<file path="src/rtl/uart_tx_fsm.sv">
// uart_tx_fsm: UART transmit sequencer that frames one parallel word as
// start / data (LSB first) / optional parity / stop. It drives the select and
// operands of an external registered TX mux that shares the TX_tick baud strobe.
// Optional build macro: UART_TX_TWO_STOP_EN selects two stop bits instead of one.
module uart_tx_fsm #(
  parameter int DATA_W = 8
) (
  input  logic              CLK,
  input  logic              RST,
  input  logic              TX_tick,
  input  logic [DATA_W-1:0] P_DATA,
  input  logic              Data_Valid,
  input  logic              PAR_EN,
  input  logic              PAR_TYP,
  output logic [1:0]        MUX_SEL,
  output logic              ser_data,
  output logic              par_bit,
  output logic              busy
);

  localparam int CNT_W = (DATA_W > 1) ? $clog2(DATA_W) : 1;
  localparam logic [CNT_W-1:0] CNT_LAST = CNT_W'(DATA_W - 1);

  typedef enum logic [2:0] {
    IDLE   = 3'd0,
    START  = 3'd1,
    DATA   = 3'd2,
    PARITY = 3'd3,
    STOP   = 3'd4
  } state_e;

  state_e            state_q, state_d;
  logic [CNT_W-1:0]  cnt_q, cnt_d;
  logic [DATA_W-1:0] shift_q, shift_d;
  logic              par_bit_q, par_bit_d;
  logic              par_en_q, par_en_d;
`ifdef UART_TX_TWO_STOP_EN
  logic              stop_cnt_q, stop_cnt_d;
`endif

  // Next-state and datapath updates; every move except accept waits for TX_tick.
  always_comb begin
    // NOTE: every signal assigned here gets a default first, so no path can leave
    // it unassigned and infer a latch; blocking '=' is correct in combinational code.
    state_d   = state_q;
    cnt_d     = cnt_q;
    shift_d   = shift_q;
    par_bit_d = par_bit_q;
    par_en_d  = par_en_q;
`ifdef UART_TX_TWO_STOP_EN
    stop_cnt_d = stop_cnt_q;
`endif
    unique case (state_q)
      IDLE: begin
        // Accept does not need a tick; a coincident tick still sends idle '1'.
        if (Data_Valid) begin
          shift_d   = P_DATA;
          par_en_d  = PAR_EN;
          par_bit_d = (^P_DATA) ^ PAR_TYP;
          state_d   = START;
        end
      end
      START: begin
        if (TX_tick) begin
          state_d = DATA;
          cnt_d   = '0;
        end
      end
      DATA: begin
        if (TX_tick) begin
          shift_d = shift_q >> 1;
          if (cnt_q == CNT_LAST) begin
            cnt_d   = '0;
            state_d = par_en_q ? PARITY : STOP;
          end else begin
            cnt_d = cnt_q + 1'b1;
          end
        end
      end
      PARITY: begin
        if (TX_tick) state_d = STOP;
      end
      STOP: begin
`ifdef UART_TX_TWO_STOP_EN
        if (TX_tick) begin
          if (stop_cnt_q) begin
            stop_cnt_d = 1'b0;
            state_d    = IDLE;
          end else begin
            stop_cnt_d = 1'b1;
          end
        end
`else
        if (TX_tick) state_d = IDLE;
`endif
      end
      default: state_d = IDLE;
    endcase
  end

  // State and datapath registers; reset abandons any frame and idles the line.
  always_ff @(posedge CLK or negedge RST) begin
    if (!RST) begin
      state_q   <= IDLE;
      cnt_q     <= '0;
      shift_q   <= '0;
      par_bit_q <= 1'b0;
      par_en_q  <= 1'b0;
`ifdef UART_TX_TWO_STOP_EN
      stop_cnt_q <= 1'b0;
`endif
    end else begin
      // NOTE: non-blocking '<=' so all flops update from pre-edge values together.
      state_q   <= state_d;
      cnt_q     <= cnt_d;
      shift_q   <= shift_d;
      par_bit_q <= par_bit_d;
      par_en_q  <= par_en_d;
`ifdef UART_TX_TWO_STOP_EN
      stop_cnt_q <= stop_cnt_d;
`endif
    end
  end

  // Mux select decoded from the state register only, so it is glitch-free per tick.
  always_comb begin
    MUX_SEL = 2'b11;
    unique case (state_q)
      START:   MUX_SEL = 2'b00;
      DATA:    MUX_SEL = 2'b01;
      PARITY:  MUX_SEL = 2'b10;
      default: MUX_SEL = 2'b11;
    endcase
  end

  assign ser_data = shift_q[0];
  assign par_bit  = par_bit_q;
  assign busy     = (state_q != IDLE);

endmodule

</file>
<file path="config.mk">
export PLATFORM = ihp-sg13g2
export DESIGN_NAME = uart_tx_fsm
export DESIGN_NICKNAME = d
export VERILOG_FILES = /design/src/rtl/uart_tx_fsm.sv
export SDC_FILE = /design/constraint.sdc
export NUM_CORES = 1
export LEC_CHECK = 0
export BUFFER_PORTS_ARGS = -buffer_cell sg13g2_buf_4
export CORE_MARGIN = 20
export CORE_UTILIZATION = 30
export DETAILED_ROUTE_END_ITERATION = 10
export SETUP_SLACK_MARGIN = 0.4
export SLEW_MARGIN = 15
export SYNTH_ARGS = -nofsm -noshare
export SYNTH_HDL_FRONTEND = slang
export SYNTH_SLANG_ARGS = --single-unit
</file>
<file path="constraint.sdc">
create_clock -name CLK -period 2.1 [get_ports CLK]
set_input_delay 0.525 -clock CLK [delete_from_list [all_inputs] [get_ports CLK]]
set_output_delay 0.525 -clock CLK [all_outputs]
set_load 0.02 [all_outputs]
</file>
==> results_dict.tcl, run 1 <==
set metrics [dict create \
    nNetsFinal 128 \
    drive_gt1_share_pct 23.2 \
    synth_top_flop_cell "dfrbpq_1" \
    cts_resized 0 \
    outcome "completed" \
    clk_pin_slew_worst_paths_ns 0.04 \
    finalHoldViolations 0 \
    p_sw_mw 0.343 \
    clockBufferDepth 2 \
    clk_latency_ns 0.18 \
    die_area_um2 13200 \
    p_leak_nw 222 \
    fin_setup_tns_ns 0 \
    yosysMostFrequentCell "mux2_1" \
    slew_headroom_pct 90.4 \
    critPathLaunchType "flip-flop" \
    fin_crit_sh_pct 62.3 \
    hpwl_um 2280 \
    hp-class "reg -> reg" \
    synth-seq-cells 16 \
    cts_setup_buffers 0 \
    numCtsBuffers 5 \
    netlist_top_cells_count "mux2_1, dfrbpq_1, o21ai_1, nand2_1, xnor2_1" \
    htree_levels 2 \
    powerDensity_nw_per_um2 664 \
    diodes 0 \
    grt_pass1_wl_um 4590 \
    seqCellArea_um2 784 \
    critPathKind "reg -> out" \
    fmax_ghz 0.765 \
    io_buffers 18 \
    grt_max_degree 9 \
    syn_inst 87 \
    routed_wl_um 2810 \
    setup_viol 0 \
    grt_antenna_before_repair 0 \
    multiInputGateArea_um2 804 \
    cp_max_fo 7 \
    crit_path_end_kind "primary output" \
    clkPwrFrac_pct 11.7 \
    wl_metal2_um 1560 \
    routed.top_layer "Metal3" \
    wl_metal3_um 1250 \
    first_iter_violations 31 \
    dp_cells 107 \
    grt_overflow 0 \
    ios 19 \
    cts-root-buf "buf_4" \
    syn_area_um2 1680 \
    seqPwrFrac_pct 52.1 \
    initial_utilization_pct 31.5 \
    place_congestion 0.468 \
    vias 653 \
    coreArea_um2 5340 \
    metal4_length_um 0 \
    synth_top_area_share_pct 46.6 \
    die_w_um 115 \
    num-fill-cells 343 \
    drv_slew 0 \
    worst_clock_skew_ns 0.00283 \
    cts_tree "built" \
    grtUsageTotal_pct 3.30 \
    drv_fanout 0 \
    period_needed_ns 1.31 \
    ctsHoldBuffers 0 \
    crit_arrival_ns 0.78 \
    grt_pass1_vias 739 \
    drc_errors 0 \
    worstMarginPinSlew_ns 0.241 \
    num_rows 19 \
    combPwrFrac_pct 36.1 \
    routedWlPerCell_um 25.1 \
    yosys.area.top_type "dfrbpq_1" \
    syn_avg_cell_area_um2 19.3 \
    die_y_um 115 \
    peakVddDrop_mv 4.43 \
    drv_cap 0 \
    syn_nets 101 \
    ys_seq_area_share_pct 46.6 \
    worstPathRequired_ns 1.57 \
    taps 0 \
    ys_types 23 \
    post_drt_via_cell_ratio 5.83 \
    stdcell_count 112 \
    antenna_left 0 \
    p_int_mw 0.967 \
    syn_to_final_growth_pct 17.4 \
    drtPass1Iterations 4 \
    ys_top_cells_by_area "dfrbpq_1, mux2_1, xnor2_1" \
    yosysWarnings 1 \
    cts.sinks 16 \
    switching_share_pct 26.2 \
    rsz0062_at_grt "no" \
]
metrics by stage:
stage / utilization, % / total power, mW / hold WS [ns] / cell area, µm² / setup slack, ns
after global routing: 36.9 / 1.39 / 0.311 / 1970 / 0.707
final: 36.9 / 1.31 / 0.285 / 1970 / 0.792
after floorplan: - / 1.05 / 0.262 / 1680 / 0.983
after detailed placement: 35.6 / 1.17 / 0.279 / 1900 / 0.728
after CTS: 36.9 / 1.32 / 0.288 / 1970 / 0.775
after global placement: 35.6 / 1.15 / 0.277 / 1900 / 0.764
per-layer routing:
layer   vias to the layer above  global-route usage (%)
Metal1                      365                       -
Metal2                      288                    8.36
Metal3                        0                    5.21
Metal4                        0                       0
Metal5                        -                       0
layout make-up:
| type | count | share of cell area [%] |
|---|---|---|
| sequential | 16 | 39.7 |
| timing repair buffer | 23 | 15.1 |
| multi-input combinational | 65 | 40.7 |
| inverter | 3 | 0.827 |
| clock buffer | 5 | 3.68 |
worst paths after layout:
path | slack [ns] | cells past startpoint | end | startpoint
min reg2reg | 0.28 | 2 | shift_q[7] | shift_q[7]
min in group asynchronous | 0.54 | 1 | shift_q[3] | RST
max | 0.79 | 3 | MUX_SEL[1] | state_q[0]
min | 0.28 | 2 | shift_q[7] | shift_q[7]
max in group asynchronous | 1.33 | 2 | shift_q[6] | RST
max reg2reg | 0.94 | 5 | shift_q[5] | state_q[1]
worst max-delay path, cell delays in order, from the launching register on:
cell	delay (ns)
dfrbpq_1	0.26
nand2b_1	0.12
a21o_1	0.12
buf_4	0.10
power by group through the flow:
| stage | sequential [mW] | combinational [mW] | clock [mW] |
|---|---|---|---|
| after floorplan | 0.679 | 0.376 | 0 |
| final | 0.683 | 0.473 | 0.154 |
| after global placement | 0.686 | 0.465 | 0 |
| after global routing | 0.697 | 0.522 | 0.169 |
| after detailed placement | 0.688 | 0.477 | 0 |
| after CTS | 0.684 | 0.481 | 0.157 |
registers in the layout (all words and copies together) (netlist names):
name      cells
shift_q       8
par_bit       1
state_q       3
par_en_q      1
cnt_q         3
cell families (layout without fill, tap and decap cells):
| group | after synthesis | in the layout | synth area share [%] |
|---|---|---|---|
| AOI/OAI and AO/OA | 13 | 13 | 7.44 |
| and+or+nand+nor | 26 | 26 | 14.0 |
| DFF | 16 | 16 | 46.6 |
| muxes | 18 | 18 | 19.4 |
| buffers and inverters | 6 | 31 | 5.61 |
| xor gates and xnor gates | 8 | 8 | 6.90 |
cells in the final DEF, fill, tap and decap left out, types with 3 or more instances in the layout:
master	Yosys	final
buf_4	0	23
mux2_1	18	18
dfrbpq_1	16	16
o21ai_1	10	10
nand2_1	7	7
xnor2_1	7	7
buf_1	0	5
nand2b_1	4	4
inv_1	3	3
Power figures use the tool's default switching activity.
==> run 2: changes to the inputs <==
==> constraint.sdc (replaced) <==
create_clock -name CLK -period 1.1 [get_ports CLK]
set_input_delay 0.275 -clock CLK [delete_from_list [all_inputs] [get_ports CLK]]
set_output_delay 0.275 -clock CLK [all_outputs]
set_load 0.02 [all_outputs]
==> results_dict.tcl, run 2 (synthesis gave the netlist of run 1 again) <==
set metrics [dict create \
    crit_path_end_kind "flip-flop" \
    cp_slowest_cell "dfrbpq_2" \
    clockBufferDepth 2 \
    path_common_cell "buf_2" \
    worstMarginPinSlew_ns 0.230 \
    hp-class "in -> async" \
    grt_pass1_vias 789 \
    grt_max_degree 9 \
    wl_metal3_um 1220 \
    largestRegisters "shift_q x8, cnt_q x3, state_q x3" \
    clk_pin_slew_worst_paths_ns 0.04 \
    initial_utilization_pct 31.5 \
    grt_antenna_before_repair 0 \
    finalHoldViolations 0 \
    drv_fanout 0 \
    rr_startpoint "state_q[1]" \
    coreArea_um2 5340 \
    fmax_ghz 0.949 \
    routed_wl_um 3260 \
    crit_chain "buf_1, buf_8, nor2b_2, buf_2, nand3b_1, o21ai_1, buf_2, mux2_1" \
    clk_latency_ns 0.18 \
    num_rows 19 \
    nNetsFinal 155 \
    peakVddDrop_mv 5.39 \
    drive_gt1_share_pct 32.4 \
    pre_cts_ws_ns 0.0739 \
    period_needed_ns 1.05 \
    ios 19 \
    grt_pass1_wl_um 4900 \
    routedWlPerCell_um 23.0 \
    grtUsageTotal_pct 3.53 \
    wl_metal2_um 1950 \
    critPathKind "reg -> reg" \
    grt_overflow 0 \
    final_cell_mix "buf_1, buf_4, mux2_1" \
    largest_reg_flops 8 \
    die_y_um 115 \
    drv_cap 0 \
    metal4_length_um 93 \
    cts_tree "built" \
    htree_levels 2 \
    critPathLaunchType "flip-flop" \
    crit_arrival_ns 1.11 \
    powerDensity_nw_per_um2 1270 \
    max_stage_delay_ns 0.20 \
    die_area_um2 13200 \
    post_drt_via_cell_ratio 5.41 \
    io_buffers 18 \
    drv_slew 0 \
    num-fill-cells 334 \
    place_congestion 0.453 \
    regMostFlops "shift_q" \
    crit_family "buffers and inverters" \
    fin_ws_ns 0.0468 \
    drc_errors 0 \
    worstPathRequired_ns 1.16 \
    hpwl_um 2230 \
    outcome "completed" \
    cts.sinks 16 \
    fin_crit_sh_pct 95.7 \
    cts-root-buf "buf_4" \
    syn_to_final_growth_pct 38.6 \
    numCtsBuffers 5 \
    diodes 0 \
    setup_viol 0 \
    taps 0 \
    mostFrequentLayoutCell "buf_1" \
    hold_ws_ns 0.264 \
    critPathLaunch "state_q[1]" \
    first_iter_violations 18 \
    drtPass1Iterations 4 \
    slew_headroom_pct 90.8 \
    p_leak_nw 204 \
    worst_clock_skew_ns 0.00581 \
    ctsHoldBuffers 0 \
    vias 768 \
    cp_max_fo 6 \
    die_w_um 115 \
    antenna_left 0 \
    rsz0062_at_grt "yes" \
    worst-path-buf-inv 4 \
]
[run 2: layer usage]
metal | up-vias | global-route usage, % | part of all wire, %
Metal4 | 0 | 0 | 2.9
Metal1 | 422 | - | -
Metal5 | - | 0 | 0
Metal3 | 16 | 5.13 | 37
Metal2 | 330 | 9.55 | 60
[run 2: final timing paths]
path / depth (start not counted) / slack [ns] / to
max in group asynchronous: 2 / 0.55 / cnt_q[1]
setup / recovery: 8 / 0.05 / state_q[2]
hold reg to reg: 2 / 0.30 / shift_q[7]
hold / removal: 1 / 0.26 / shift_q[2]
min in group CLK: 3 / 0.28 / shift_q[7]
setup reg to reg: 8 / 0.05 / state_q[2]
[run 2: through the flow]
stage | power [mW] | TNS (ns) | cell area, µm² | std cells | utilization, %
after floorplan | 2.04 | 0 | 1700 | 87 | -
after global placement | 2.25 | 0 | 1940 | 109 | 36.3
after detailed placement | 2.28 | 0 | 1940 | 109 | 36.3
after CTS | 2.88 | 0 | 2270 | 138 | 42.4
after global routing | 3.13 | -0.000826 | 2330 | 142 | 43.6
final | 2.97 | 0 | 2330 | 142 | 43.6
[run 2: area by class of cell]
| type | count | area (µm²) | area share [%] |
|---|---|---|---|
| flip-flops and latches | 16 | 793 | 34.0 |
| multi-input cells | 65 | 826 | 35.4 |
| repair buffers | 50 | 602 | 25.8 |
| clock buffers | 8 | 94.3 | 4.05 |
| inverters | 3 | 16.3 | 0.700 |
[run 2: repair_timing]
action	CTS	global route
endpoints found under the setup margin	21	21
pin swaps	7	3
setup buffers	21	4
resized for setup	12	7
[run 2: power by group]
group          switching [mW]  total (mW)  internal [mW]
Clock                   0.138       0.335          0.197
Combinational           0.511        1.32          0.807
Sequential              0.130        1.32           1.18
==> run 3: changes to the inputs <==
--- a/config.mk
+++ b/config.mk
@@ -9,6 +9,7 @@
 export CORE_MARGIN = 20
 export CORE_UTILIZATION = 30
 export DETAILED_ROUTE_END_ITERATION = 10
+export REMOVE_ABC_BUFFERS = 1
 export SETUP_SLACK_MARGIN = 0.4
 export SLEW_MARGIN = 15
 export SYNTH_ARGS = -nofsm -noshare
==> results_dict.tcl, run 3 (synthesis gave the netlist of run 1 again) <==
set metrics [dict create \
    ios 19 \
    drv_fanout 0 \
    worstMarginPinSlew_ns 0.145 \
    crit_arrival_ns 1.15 \
    finalHoldViolations 0 \
    num_rows 19 \
    taps 0 \
    largest_reg_flops 8 \
    mostFrequentLayoutCell "buf_4" \
    numCtsBuffers 5 \
    rsz0062_at_grt "yes" \
    fmax_ghz 0.926 \
    cts-root-buf "buf_4" \
    seqCellArea_um2 793 \
    first_iter_violations 47 \
    multiInputGateArea_um2 818 \
    place_congestion 0.472 \
    critPathLaunchType "flip-flop" \
    power_mw 3.04 \
    stdcell_count 138 \
    outcome "completed" \
    diodes 0 \
    fin_crit_sh_pct 98.2 \
    cts.sinks 16 \
    grt_pass1_vias 785 \
    regMostFlops "shift_q" \
    die_area_um2 13200 \
    drive_gt1_share_pct 34.8 \
    drtPass1Iterations 4 \
    syn_to_final_growth_pct 37.9 \
    die_y_um 115 \
    routedWlPerCell_um 24.7 \
    drv_cap 0 \
    ctsHoldBuffers 0 \
    htree_levels 2 \
    hpwl_um 2190 \
    grt_overflow 0 \
    routed_wl_um 3410 \
    slew_headroom_pct 94.2 \
    powerDensity_nw_per_um2 1310 \
    design_area_um2 2320 \
    drv_slew 0 \
    hold_ws_ns 0.281 \
    worst_clock_skew_ns 0.00423 \
    nNetsFinal 154 \
    critPathKind "reg -> reg" \
    vias 775 \
    crit_path_end_kind "flip-flop" \
    hp-class "in -> async" \
    dp_cells 109 \
    final_cell_mix "buf_4, mux2_1, buf_1" \
    grtUsageTotal_pct 3.55 \
    io_buffers 18 \
    grt_antenna_before_repair 0 \
    largestRegisters "shift_q x8, cnt_q x3, state_q x3" \
    coreArea_um2 5340 \
    grt_max_degree 9 \
    grt_pass1_wl_um 4940 \
    num-fill-cells 319 \
    post_drt_via_cell_ratio 5.62 \
    die_w_um 115 \
    antenna_left 0 \
    drc_errors 0 \
    fin_setup_tns_ns 0 \
    setup_viol 0 \
    cp_max_fo 7 \
    worstPathRequired_ns 1.17 \
    clk_pin_slew_worst_paths_ns 0.04 \
    place_area_um2 1930 \
    clockBufferDepth 2 \
    clk_latency_ns 0.18 \
    peakVddDrop_mv 6.69 \
    period_needed_ns 1.08 \
    cts_tree "built" \
    p_leak_nw 208 \
    initial_utilization_pct 31.5 \
]
## run 3: cell types whose count changed in the layout (fill, tap and decap cells not counted)
cell	delta
buf_8	+2
nand2_2	+1
buf_4	-2
nor2_1	+1
nor3_1	+1
nor3_2	-1
nor2_2	-1
buf_1	-7
buf_2	+3
nand2_1	-1
## run 3: final timing paths
path                                 start         end  slack, ns  cells after the start
worst max-delay path            state_q[1]  state_q[2]       0.02                      8
worst max register to register  state_q[1]  state_q[2]       0.02                      8
worst min-delay path                   RST  shift_q[7]       0.28                      1
max in group asynchronous              RST    cnt_q[1]       0.61                      2
worst min register to register  shift_q[7]  shift_q[7]       0.31                      2
min in group CLK                 P_DATA[7]  shift_q[7]       0.29                      3
## run 3: cell type report
cell class                 instances  area share [%]
multi-input combinational         65            35.3
sequential                        16            34.2
timing repair buffer              49            26.7
clock buffer                       5            3.13
inverter                           3           0.704
## run 3: timing repair
item	in CTS	in global routing
setup endpoints to repair	21	21
pin swaps	8	8
resized for setup	17	10
setup buffers	19	5
## run 3: worst max-delay path, stage by stage (launching register included)
cell and delay, ns:
dfrbpq_2 0.20, buf_2 0.08, buf_8 0.08, buf_2 0.09
nand4_1 0.14, nand3b_1 0.08, o21ai_1 0.05, buf_2 0.10
mux2_1 0.14
## run 3: report_power, final
| group | internal (mW) | switching [mW] |
|---|---|---|
| combinational | 0.872 | 0.540 |
| sequential | 1.19 | 0.134 |
| clock | 0.166 | 0.137 |
## run 3: routing by layer
metal | vias to the layer above | routed length (µm) | GRT usage [%]
Metal1 | 412 | - | -
Metal3 | 17 | 1380 | 5.41
Metal4 | 0 | 110 | 0
Metal5 | - | 0 | 0
Metal2 | 346 | 1920 | 9.29
## run 3: through the flow
step	util, %	worst slack, ns
6_report	43.4	0.0195
5_1_grt	43.4	-0.0360
4_1_cts	41.7	0.0596
3_5_place_dp	36.1	0.0793
3_3_place_gp	36.1	0.0895
2_1_floorplan	-	0.0222
